## config.mk

```make
export PLATFORM = asap7
export DESIGN_NAME = parity_serial_tx
export DESIGN_NICKNAME = d
export VERILOG_FILES = /design/src/rtl/parity_tx_pkg.sv /design/src/rtl/parity_serial_tx_baud_tick_gen.sv /design/src/rtl/parity_serial_tx.sv
export SDC_FILE = /design/constraint.sdc
export NUM_CORES = 1
export LEC_CHECK = 0
export BUFFER_PORTS_ARGS = -buffer_cell BUFx2_ASAP7_75t_R
export CORE_MARGIN = 0.75
export CORE_UTILIZATION = 61
export CORNER = WC
export CTS_CLUSTER_DIAMETER = 15
export DETAILED_ROUTE_END_ITERATION = 12
export PLACE_DENSITY = 0.85
export SLEW_MARGIN = 20
export SYNTH_ARGS = -nofsm -noshare
export SYNTH_HDL_FRONTEND = slang
export SYNTH_SLANG_ARGS = --single-unit
```

## constraint.sdc

```tcl
# times in ps, capacitances in fF
create_clock -name clk -period 790 [get_ports clk]
set_input_delay 39.5 -clock clk [delete_from_list [all_inputs] [get_ports clk]]
set_output_delay 39.5 -clock clk [all_outputs]
set_load 0.5 [all_outputs]
```

## src/rtl/parity_tx_pkg.sv

```systemverilog
// Shared types, frame constants and parity helper for the parity serial transmitter.
package parity_tx_pkg;

  localparam int unsigned DATA_W_DEF   = 8;
  localparam int unsigned FRAME_BITS   = DATA_W_DEF + 3;
  localparam int unsigned PARITY_MAX_W = 32;

  typedef enum logic [2:0] {
    ST_IDLE   = 3'd0,
    ST_START  = 3'd1,
    ST_DATA   = 3'd2,
    ST_PARITY = 3'd3,
    ST_STOP   = 3'd4
  } tx_state_e;

  // Zero-extension of narrower payloads leaves the reduction unchanged.
  function automatic logic calc_parity(input logic [PARITY_MAX_W-1:0] data,
                                       input logic                    odd);
    return (^data) ^ odd;
  endfunction

endpackage

```

## src/rtl/parity_serial_tx_baud_tick_gen.sv

```systemverilog
// Bit-period counter: counts 0..CLKS_PER_BIT-1 and flags the last cycle of each bit.
module baud_tick_gen #(
  parameter int unsigned CLKS_PER_BIT = 4,
  parameter int unsigned CNT_W        = $clog2(CLKS_PER_BIT)
) (
  input  logic             clk,
  input  logic             rst,
  input  logic             clear,
  output logic             bit_tick,
  output logic [CNT_W-1:0] count
);

  logic [CNT_W-1:0] cnt_q;
  logic [CNT_W-1:0] cnt_d;

  always_comb begin
    cnt_d = cnt_q + CNT_W'(1);
    if (clear || bit_tick) begin
      cnt_d = '0;
    end
  end

  always_ff @(posedge clk) begin
    if (rst) begin
      cnt_q <= '0;
    end else begin
      cnt_q <= cnt_d;
    end
  end

  assign bit_tick = (cnt_q == CNT_W'(CLKS_PER_BIT - 1));
  assign count    = cnt_q;

endmodule

```

## src/rtl/parity_serial_tx.sv

```systemverilog
// Byte-to-serial framer: start(0), LSB-first data, parity, stop(1); registered line outputs.
module parity_serial_tx
  import parity_tx_pkg::*;
#(
  parameter int unsigned CLKS_PER_BIT = 4,
  parameter int unsigned DATA_W       = 8,
  parameter int unsigned PARITY_ODD   = 0
) (
  input  logic              clk,
  input  logic              rst,
  input  logic [DATA_W-1:0] data_in,
  input  logic              data_valid,
  output logic              data_ready,
  output logic              tx,
  output logic              busy,
  output logic              tx_done
);

  localparam int unsigned CNT_W = $clog2(CLKS_PER_BIT);
  localparam int unsigned BIT_W = (DATA_W > 1) ? $clog2(DATA_W) : 1;

  tx_state_e         state_q, state_d;
  logic [DATA_W-1:0] shift_q, shift_d;
  logic              parity_q, parity_d;
  logic [BIT_W-1:0]  bit_cnt_q, bit_cnt_d;
  logic              tx_q, tx_d;
  logic              busy_q, busy_d;
  logic              tx_done_q, tx_done_d;
  logic              data_ready_q, data_ready_d;

  logic              bit_tick;
  logic [CNT_W-1:0]  baud_cnt;
  logic              baud_clear_c;
  logic              accept_c;
  logic              last_bit_c;

  assign baud_clear_c = (state_q == ST_IDLE);
  assign accept_c     = data_valid && data_ready_q;
  assign last_bit_c   = (bit_cnt_q == BIT_W'(DATA_W - 1));

  baud_tick_gen #(
    .CLKS_PER_BIT (CLKS_PER_BIT),
    .CNT_W        (CNT_W)
  ) u_baud (
    .clk      (clk),
    .rst      (rst),
    .clear    (baud_clear_c),
    .bit_tick (bit_tick),
    .count    (baud_cnt)
  );

  always_ff @(posedge clk) begin
    if (rst) begin
      state_q <= ST_IDLE;
    end else begin
      state_q <= state_d;
    end
  end

  always_comb begin
    state_d = state_q;
    case (state_q)
      ST_IDLE:   if (accept_c)                 state_d = ST_START;
      ST_START:  if (bit_tick)                 state_d = ST_DATA;
      ST_DATA:   if (bit_tick && last_bit_c)   state_d = ST_PARITY;
      ST_PARITY: if (bit_tick)                 state_d = ST_STOP;
      ST_STOP:   if (bit_tick)                 state_d = ST_IDLE;
      default:                                 state_d = ST_IDLE;
    endcase
  end

  // Datapath and line outputs are computed from the next state so they register in step with it.
  always_comb begin
    shift_d   = shift_q;
    parity_d  = parity_q;
    bit_cnt_d = bit_cnt_q;
    if (accept_c) begin
      shift_d  = data_in;
      parity_d = calc_parity(PARITY_MAX_W'(data_in), 1'(PARITY_ODD));
    end
    if (state_q == ST_IDLE) begin
      bit_cnt_d = '0;
    end else if ((state_q == ST_DATA) && bit_tick) begin
      shift_d   = shift_q >> 1;
      bit_cnt_d = last_bit_c ? '0 : bit_cnt_q + BIT_W'(1);
    end

    case (state_d)
      ST_START:  tx_d = 1'b0;
      ST_DATA:   tx_d = shift_d[0];
      ST_PARITY: tx_d = parity_d;
      default:   tx_d = 1'b1;
    endcase

    busy_d       = (state_d != ST_IDLE);
    data_ready_d = (state_d == ST_IDLE);
    // Registered pulse lands in the final cycle of the stop bit.
    tx_done_d    = (state_q == ST_STOP) && (baud_cnt == CNT_W'(CLKS_PER_BIT - 2));
  end

  always_ff @(posedge clk) begin
    if (rst) begin
      shift_q      <= '0;
      parity_q     <= 1'b0;
      bit_cnt_q    <= '0;
      tx_q         <= 1'b1;
      busy_q       <= 1'b0;
      tx_done_q    <= 1'b0;
      data_ready_q <= 1'b1;
    end else begin
      shift_q      <= shift_d;
      parity_q     <= parity_d;
      bit_cnt_q    <= bit_cnt_d;
      tx_q         <= tx_d;
      busy_q       <= busy_d;
      tx_done_q    <= tx_done_d;
      data_ready_q <= data_ready_d;
    end
  end

  assign tx         = tx_q;
  assign busy       = busy_q;
  assign tx_done    = tx_done_q;
  assign data_ready = data_ready_q;

endmodule

```

==> qor.yml, run 1 <==
finish:
  areaGrowthSynthToFinish_pct: 12.33
  n_antenna_cell: 0
  final_util: 0.7127
  nets: 136
  final_cells: 160
  drive_above_1_share: 0.3790
route:
  wl_m3_um: 105
  wl_m4_um: 16
  wl_um: 216
  drt_first_pass_iters: 2
  vias: 978
  vias_per_cell: 6.113
  m2_length_um: 89
  remaining_drc_errors: 0
  drtIter0Drc: 32
  wl_per_cell_um: 1.350
  antenna_left: 0
synth:
  synth_area_um2: 15.48
  yosysTopAreaCellShare: 0.3955
  synthTopCellsByArea: "DFFHQNx1 40%, XNOR2x2 9.3%, AOI211x1 6.8%"
  yosys.area.top_type: "DFFHQNx1"
  synthDistinctLibCells: 24
  syn_inst: 111
  syn_area_per_cell_um2: 0.1395
  seq_area_frac_synth: 0.3955
  ys_ff_latch: 21
  synth_fp_nets: 122
  synth_warnings: 1
pwr:
  seqPwrFrac: 0.567
  power.switching_mw: 0.01245
  p_int_mw: 0.03607
  power.density_nw_per_um2: 2800
  vdd_drop_max_uv: 1463
  p_comb_frac: 0.205
  finalPower_mw: 0.04870
  p_sw_frac: 0.2556
  clockPowerShare: 0.228
  p_leak_nw: 180.7
place:
  gp_congestion: 0.4626
  port_buffers: 14
  dp_cells: 156
  dp_hpwl_um: 172.1
clock_tree:
  cts_inserted_buffers: 3
  cts_buffer_depth: 2
  clockRootBuffer: "BUFx2"
  path_clk_slew_ps: 52
  insertion_delay_ps: 69
  cts_tree: "built"
  htree_levels: 1
  clock-sinks: 21
  post_cts_resized: 0
  cts_setup_buffers: 0
  postCtsHoldBufs: 0
sta:
  period_minus_slack_ps: 397.9
  finalSetupViolations: 0
  rsz0062_at_grt: "no"
  period_share: 0.5037
  fmax_mhz: 2513
  report.final.slew_viol_count: 0
  hold_violations: 0
  worst_pin_slew_ps: 121.6
  clock_skew_ps: 6.437
  setup_tns_ps: 0
  fin_hold_ws_ps: 12.64
  relSlewSlack: 0.6200
global_route:
  m4_usage: 0.03226
  grtUsagem2: 0.1534
  grt_use_m3: 0.1424
  grt-busiest-layer: "M2"
  overflow: 0
  grt_max_degree: 17
  grt_pass1_vias: 981
  grt_usage: 0.07113
  grt_pass1_wl_um: 389
die:
  rows: 18
  dieArea_um2: 42.75
  core_area_um2: 24.41
  die_w_um: 6.538
  floorplan.initialDensity: 0.6344
  die_y_um: 6.538
  pin_count: 15
hold_path:
  hp-class: "in -> reg"
run_status:
  status: "completed"
critical_path:
  cp.arrival_ps: 451
  crit_required_ps: 843
  ff2ff_setup_slack_ps: 392
  crit_fanout: 9
  cp-end-kind: "register"
  start_kind: "register"
  path_class: "reg -> reg"
run:
  maxCapViolations: 0
-- layout make-up --
cell class,instances,area [µm²]
Clock buffer,4,0.2916
Fill cell,134,7.013
Inverter,11,0.4957
Multi-Input combinational cell,74,8.413
Sequential cell,21,6.124
Tap cell,36,1.050
Timing Repair Buffer,14,1.021
-- worst paths after layout --
check / start / end / cells past startpoint
worst max-delay path: u_baud.count[0]$_SDFF_PP0_ / tx$_SDFF_PP1_ / 5
worst min-delay path: rst / busy$_SDFF_PP0_ / 2
worst max register to register: u_baud.count[0]$_SDFF_PP0_ / tx$_SDFF_PP1_ / 5
worst min register to register: shift_q[5]$_SDFF_PP0_ / shift_q[4]$_SDFF_PP0_ / 1
-- synthesized netlist by cell type --
cell and number:
XOR2x2 1, BUFx4f 2, OR5x1 2, AND4x1 1, AND3x1 8, OA33x2 1
NAND3x1 1, AO221x1 1, INVx2 1, INVx1 10, OAI21x1 4, AOI211x1 6
OA211x2 7, AOI21x1 1, DFFHQNx1 21, NAND2x1 10, BUFx2 3, OR3x1 5
AND2x2 8, NOR3x1 1, OR2x2 2, XNOR2x2 9, AO21x1 2, NOR2x1 4
-- metrics by stage --
step | setup WS, ps | instance area, µm²
finish | 392.1 | 17.39
global route | 381.7 | 17.39
CTS | 393.7 | 17.39
detailed placement | 397.4 | 17.10
global placement | 403.9 | 17.10
floorplan | 416.0 | 15.48
-- power groups by stage --
stage	registers, mW	clock network (mW)	logic, mW
final	0.0276	0.0111	0.00997
after global routing	0.0278	0.0122	0.0106
after CTS	0.0277	0.0113	0.0100
after detailed placement	0.0287	0	0.0100
after global placement	0.0287	0	0.00992
after floorplan	0.0284	0	0.00862
-- worst max-delay path, stage by stage, from the launching register on --
cell	delay, ps
DFFHQNx1	115
OR2x2	52
OR3x1	72
OA211x2	81
OAI21x1	19
AO221x1	41
-- layer usage --
metal | vias up | part of all wire
M1 | 405 | -
M2 | 507 | 0.41
M3 | 52 | 0.49
M4 | 14 | 0.074
M5 | 0 | 0.019
M6 | 0 | 0
M7 | - | 0
-- cells in the final DEF (no fill, tap or decap), types with 2 or more instances in the layout --
cell	n
AO21x1	2
OR2x2	2
OR3x1	5
AND3x1	8
NOR2x1	4
XNOR2x2	9
NAND2x1	10
DFFHQNx1	21
AOI211x1	6
INVx1	10
BUFx2	18
OAI21x1	4
OA211x2	7
AND2x2	8
OR5x1	2
-- registers in the layout, indices dropped and copies added (netlist names) --
signal,cells
bit_cnt_q,3
busy,1
data_ready,1
parity_q,1
shift_q,8
state_q,3
tx,1
tx_done,1
u_baud.count,2
-- kinds of logic (layout without fill, tap and decap cells) --
family	Yosys count	in the layout	share of synthesized area
flip-flops	21	21	0.3955
XOR/XNOR	10	10	0.1036
AO/OA/AOI/OAI	22	22	0.1883
AND/OR/NAND/NOR	42	42	0.2514
buffers and inverters	16	29	0.06121
Power figures use the tool's default switching activity.
==> run 2: changes to the inputs <==
--- a/config.mk
+++ b/config.mk
@@ -7,11 +7,11 @@
 export LEC_CHECK = 0
 export BUFFER_PORTS_ARGS = -buffer_cell BUFx2_ASAP7_75t_R
 export CORE_MARGIN = 0.75
-export CORE_UTILIZATION = 61
+export CORE_UTILIZATION = 51
 export CORNER = WC
 export CTS_CLUSTER_DIAMETER = 15
 export DETAILED_ROUTE_END_ITERATION = 12
-export PLACE_DENSITY = 0.85
+export PLACE_DENSITY = 0.76
 export SLEW_MARGIN = 20
 export SYNTH_ARGS = -nofsm -noshare
 export SYNTH_HDL_FRONTEND = slang
==> constraint.sdc (replaced) <==
# times in ps, capacitances in fF
create_clock -name clk -period 350 [get_ports clk]
set_input_delay 17.5 -clock clk [delete_from_list [all_inputs] [get_ports clk]]
set_output_delay 17.5 -clock clk [all_outputs]
set_load 0.5 [all_outputs]
==> qor.yml, run 2 (synthesis gave the netlist of run 1 again) <==
die:
  core_area_um2: 29.45  # +21%
  die_w_um: 7.010  # +7.2%
  dieArea_um2: 49.14  # +15%
  die_y_um: 7.010  # +7.2%
  rows: 20  # +2
  floorplan.initialDensity: 0.5257  # -0.1087
  pin_count: 15  # unchanged
sta:
  hold_violations: 0  # unchanged
  fmax_mhz: 2793  # +11%
  period_share: 1.023  # +0.5191
  clock_skew_ps: 6.526  # +0.08932 ps
  fin_ws_ps: -7.994  # -400.1 ps
  report.final.slew_viol_count: 0  # unchanged
  relSlewSlack: 0.6790  # +0.05907
  period_minus_slack_ps: 358.0  # -39.93 ps
  rsz0062_at_grt: "yes"
  finalSetupViolations: 1  # +1
  worst_pin_slew_ps: 102.7  # -18.90 ps
finish:
  n_antenna_cell: 0  # unchanged
  drive_above_1_share: 0.4722  # +0.09319
  largestRegisters: "shift_q: 8 flops, bit_cnt_q: 3 flops, state_q: 3 flops"
  nets: 156  # +15%
  areaGrowthSynthToFinish_pct: 23.82
  final_cell_mix: "32 x BUFx2, 21 x DFFHQNx1, 10 x INVx1, 10 x NAND2x1, 9 x XNOR2x2"
  final_common_cell: "BUFx2"
  regMostFlops: "shift_q"
  stdcell_area_um2: 19.17  # +10%
  largest_reg_flops: 8  # unchanged
critical_path:
  cp.arrival_ps: 406  # -45 ps
  cpPeakStageDelay_ps: 96  # -19 ps
  cp_num_buf_inv: 1  # +1
  crit_chain: "BUFx3 > OR3x1 > XNOR2x2 > AND2x4 > AND3x1 > AO221x1"
  start_kind: "register"
  rr_startpoint: "u_baud.count[0]$_SDFF_PP0_"
  path_class: "reg -> reg"
  critPathTopFamily: "simple AND/OR/NAND/NOR gates"
  cp_slowest_cell: "DFFHQNx1"
  r2r-end: "tx$_SDFF_PP1_"
  cp-end-kind: "register"
  crit_required_ps: 398  # -445 ps
  reg2reg_depth: 6  # +1
  critical_path_cell_count: 6  # +1
  crit_fanout: 3  # -6
  ff2ff_setup_slack_ps: -8  # -400 ps
place:
  dp_hpwl_um: 191.5  # +11%
  gp_congestion: 0.4697  # +1.5%
  place_area_um2: 18.11  # +5.9%
  port_buffers: 14  # unchanged
pwr:
  clockPowerShare: 0.224  # -0.004
  finalPower_mw: 0.1121  # +130%
  vdd_drop_max_uv: 4100  # +180%
  power.density_nw_per_um2: 5846  # +110%
  p_sw_frac: 0.2567  # +0.001137
  p_comb_frac: 0.227  # +0.022
  power.switching_mw: 0.02877  # +130%
  p_leak_nw: 217.2  # +20%
  p_int_mw: 0.08310  # +130%
  seqPwrFrac: 0.549  # -0.018
run:
  maxCapViolations: 0  # unchanged
route:
  vias: 1052  # +7.6%
  m2_length_um: 92  # +3.4%
  wl_m3_um: 126  # +20%
  drt_first_pass_iters: 2  # unchanged
  maxUsedRoutingLayer: "M5"
  wl_per_cell_um: 1.310  # -3.0%
  drtIter0Drc: 13  # -59%
  remaining_drc_errors: 0  # unchanged
  antenna_left: 0  # unchanged
  wl_um: 241  # +12%
  vias_per_cell: 5.717  # -6.5%
  wl_m4_um: 16  # unchanged
hold_path:
  min_from: "data_valid"
  min_path_cells: 4  # +2
  holdPathEnd: "parity_q$_SDFF_PP0_"
  hp-class: "in -> reg"
clock_tree:
  cts_buffer_depth: 2  # unchanged
  cts_inserted_buffers: 3  # unchanged
  cts_tree: "built"
  htree_levels: 1  # unchanged
  clockRootBuffer: "BUFx2"
  insertion_delay_ps: 69  # about the same
  clock-sinks: 21  # unchanged
  path_clk_slew_ps: 54  # +2 ps
global_route:
  grt_usage: 0.06627  # -0.004855
  grt_max_degree: 17  # unchanged
  overflow: 0  # unchanged
  grt_pass1_vias: 1083  # +10%
  grt_pass1_wl_um: 430  # +11%
run_status:
  violations: "negative setup slack"
  status: "finished, violations left"
[run 2: routing by layer]
layer  vias up  track usage
M7           -            0
M6           0            0
M5           0      0.01844
M4          13      0.01951
M3          46       0.1466
M2         548       0.1364
M1         445            -
[run 2: area by class of cell]
type / count / area [µm²]
clock buffer: 4 / 0.2916
multi-input combinational: 74 / 8.529
tap: 40 / 1.166
fill: 145 / 10.28
timing repair buffer: 34 / 2.566
sequential: 21 / 6.124
inverter: 11 / 0.4957
[run 2: metrics by stage]
step,hold WS [ps],setup WS [ps],utilization,TNS (ps),std cells
floorplan,32.47,-24.05,-,-24.05,111
global placement,79.53,-5.191,0.6149,-5.191,172
detailed placement,80.92,-10.84,0.6149,-10.84,172
CTS,0.8951,-7.389,0.6431,-7.389,182
global route,9.984,-20.92,0.6510,-21.17,184
finish,10.69,-7.994,0.6510,-7.994,184
[run 2: how the worst max path moves through the flow]
stage	start	to	slack [ps]
after global placement	u_baud.count[0]$_SDFF_PP0_	tx$_SDFF_PP1_	-5
after CTS	u_baud.count[0]$_SDFF_PP0_	tx$_SDFF_PP1_	-7
final	u_baud.count[0]$_SDFF_PP0_	tx$_SDFF_PP1_	-8
after detailed placement	u_baud.count[0]$_SDFF_PP0_	tx$_SDFF_PP1_	-11
after global routing	u_baud.count[0]$_SDFF_PP0_	tx$_SDFF_PP1_	-21
after floorplan	u_baud.count[0]$_SDFF_PP0_	tx$_SDFF_PP1_	-24
[run 2: what timing repair did]
item | CTS | global route
setup buffers | 5 | 1
hold endpoints to repair | 4 | 1
gates resized for setup | 3 | 3
hold buffers | 1 | 1
pin swaps | 6 | 4
endpoints found under the setup margin | 1 | 8
[run 2: power groups by stage]
stage | clock [mW] | sequential, mW | combinational (mW)
after floorplan | 0 | 0.0639 | 0.0193
after global placement | 0 | 0.0639 | 0.0245
after detailed placement | 0 | 0.0640 | 0.0247
after CTS | 0.0261 | 0.0616 | 0.0253
after global routing | 0.0277 | 0.0618 | 0.0268
final | 0.0251 | 0.0615 | 0.0254
[run 2: tightest hold or removal path, cell delays in order]
cell,delay [ps]
BUFx2,24
INVx1,22
OAI21x1,19
AND3x1,25
==> run 3: changes to the inputs <==
--- a/config.mk
+++ b/config.mk
@@ -12,6 +12,8 @@
 export CTS_CLUSTER_DIAMETER = 15
 export DETAILED_ROUTE_END_ITERATION = 12
 export PLACE_DENSITY = 0.76
+export RECOVER_POWER = 25
+export REMOVE_ABC_BUFFERS = 1
 export SLEW_MARGIN = 20
 export SYNTH_ARGS = -nofsm -noshare
 export SYNTH_HDL_FRONTEND = slang
==> qor.yml, run 3 (synthesis gave the netlist of run 1 again) <==
finish:
  largest_reg_flops: 8  # unchanged
  nFillCells: 146  # +0.69%
  final_cells: 186  # +1.1%
  largestRegisters: "shift_q: 8 flops, bit_cnt_q: 3 flops, state_q: 3 flops"
  n_antenna_cell: 0  # unchanged
  final_cell_mix: "34 x BUFx2, 21 x DFFHQNx1, 10 x INVx1, 10 x NAND2x1, 9 x XNOR2x2"
  final_common_cell: "BUFx2"
  nets: 158  # +1.3%
  regMostFlops: "shift_q"
  multi_input_area_um2: 8.471  # -0.68%
  stdcell_area_um2: 19.26  # +0.46%
  drive_above_1_share: 0.4726  # about the same
  seqCellArea_um2: 6.124  # unchanged
  areaGrowthSynthToFinish_pct: 24.39
clock_tree:
  clock-sinks: 21  # unchanged
  path_clk_slew_ps: 55  # about the same
  cts_buffer_depth: 2  # unchanged
  cts_tree: "built"
  cts_inserted_buffers: 3  # unchanged
  htree_levels: 1  # unchanged
  clockRootBuffer: "BUFx2"
  insertion_delay_ps: 70  # about the same
route:
  wl_per_cell_um: 1.409  # +7.5%
  drt_first_pass_iters: 2  # unchanged
  wl_um: 262  # +8.7%
  drtIter0Drc: 25  # +12
  wl_m4_um: 17  # +6.3%
  antenna_left: 0  # unchanged
  m2_length_um: 94  # +2.2%
  vias: 1075  # +2.2%
  vias_per_cell: 5.780  # +1.1%
  wl_m3_um: 139  # +10%
  remaining_drc_errors: 0  # unchanged
global_route:
  grt_pass1_vias: 1017  # -6.1%
  grt_usage: 0.07046  # +0.004193
  grt_pass1_wl_um: 440  # +2.3%
  grt_max_degree: 17  # unchanged
  overflow: 0  # unchanged
die:
  dieArea_um2: 49.14  # unchanged
  pin_count: 15  # unchanged
  floorplan.initialDensity: 0.5257  # unchanged
  core_area_um2: 29.45  # unchanged
  rows: 20  # unchanged
  die_w_um: 7.010  # unchanged
  die_y_um: 7.010  # unchanged
pwr:
  p_int_mw: 0.08366  # +0.68%
  power.switching_mw: 0.02958  # +2.8%
  seqPwrFrac: 0.543  # -0.006
  clockPowerShare: 0.225  # about the same
  vdd_drop_max_uv: 4880  # +19%
  p_sw_frac: 0.2607  # +0.004020
  power.density_nw_per_um2: 5891  # +0.76%
  p_comb_frac: 0.232  # +0.005
  p_leak_nw: 216.4  # -0.33%
sta:
  rsz0062_at_grt: "yes"
  period_minus_slack_ps: 354.1  # -3.911 ps
  worst_pin_slew_ps: 103.0  # +0.2945 ps
  report.final.slew_viol_count: 0  # unchanged
  period_share: 1.012  # -0.01118
  hold_violations: 0  # unchanged
  fmax_mhz: 2824  # +1.1%
  relSlewSlack: 0.6781  # -0.0009210
  setup_tns_ps: -4.082  # +3.911 ps
  fin_ws_ps: -4.082  # +3.911 ps
  clock_skew_ps: 6.361  # -0.1648 ps
  finalSetupViolations: 1  # unchanged
critical_path:
  cp_slowest_cell: "DFFHQNx1"
  path_class: "reg -> reg"
  start_kind: "register"
  crit_chain: "BUFx3 > OR3x1 > XNOR2x2 > AND2x4 > AND3x1 > AO221x1"
  cp.arrival_ps: 408  # +3 ps
  reg2reg_depth: 6  # unchanged
  cp-end-kind: "register"
  cpPeakStageDelay_ps: 96  # about the same
  crit_required_ps: 404  # +6 ps
  ff2ff_setup_slack_ps: -4  # +4 ps
  crit_fanout: 3  # unchanged
run_status:
  violations: "negative setup slack"
  status: "finished, violations left"
place:
  port_buffers: 14  # unchanged
  dp_cells: 175  # +1.7%
  dp_hpwl_um: 209.1  # +9.2%
  gp_congestion: 0.4705  # +0.17%
  place_area_um2: 18.36  # +1.4%
hold_path:
  hp-class: "in -> reg"
  min_path_cells: 4  # unchanged
run:
  maxCapViolations: 0  # unchanged
-- run 3: changes by cell type in the layout (fill, tap and decap cells not counted), sizes merged --
| cell | before | now |
|---|---|---|
| BUF | 38 | 40 |
-- run 3: final cells by class --
| cell class | count | area share |
|---|---|---|
| inverters | 11 | 0.02574 |
| repair buffers | 36 | 0.1408 |
| well taps | 40 | 0.06056 |
| flip-flops and latches | 21 | 0.3179 |
| multi-input cells | 74 | 0.4398 |
| clock buffers | 4 | 0.01514 |
-- run 3: worst max-delay path, delay by kind of cell, from the launching register on --
| family | cells | cell delay, ps |
|---|---|---|
| xor+xnor | 1 | 49 |
| buf+inv | 1 | 40 |
| flops | 1 | 96 |
| compound gates | 1 | 36 |
| simple gates | 3 | 118 |
-- run 3: layer usage --
layer  share of wire  vias up  global-route usage
M1                 -      449                   -
M2              0.36      560              0.1391
M3              0.53       55              0.1564
M4             0.065       11             0.01951
M5             0.038        0             0.02722
M6                 0        0                   0
M7                 0        -                   0
-- run 3: power groups by stage --
stage | Sequential (mW) | Clock, mW | Combinational [mW]
4_1_cts | 0.0616 | 0.0259 | 0.0261
5_1_grt | 0.0618 | 0.0275 | 0.0278
2_1_floorplan | 0.0644 | 0 | 0.0175
3_3_place_gp | 0.0639 | 0 | 0.0247
6_report | 0.0616 | 0.0255 | 0.0263
3_5_place_dp | 0.0640 | 0 | 0.0253
-- run 3: stage by stage --
stage	worst slack [ps]	utilization	total power, mW	hold WS, ps
after detailed placement	-8.136	0.6233	0.08927	58.69
after global routing	-17.10	0.6540	0.1171	8.138
after floorplan	-24.05	-	0.08187	8.822
final	-4.082	0.6540	0.1135	6.773
after global placement	-5.224	0.6233	0.08865	56.96
after CTS	-5.593	0.6480	0.1136	7.792
-- run 3: repair_timing --
action                                  CTS  global route
setup buffers                             1             2
hold buffers                              4             0
gates resized for setup                   2             1
pin swaps                                 0             5
cloned                                    0             0
hold endpoints to repair                  6             0
endpoints found under the setup margin    1             9
-- run 3: final timing paths --
path | from | end
setup / recovery | u_baud.count[0]$_SDFF_PP0_ | tx$_SDFF_PP1_
hold / removal | data_valid | parity_q$_SDFF_PP0_
setup reg to reg | u_baud.count[0]$_SDFF_PP0_ | tx$_SDFF_PP1_
hold reg to reg | shift_q[6]$_SDFF_PP0_ | shift_q[5]$_SDFF_PP0_
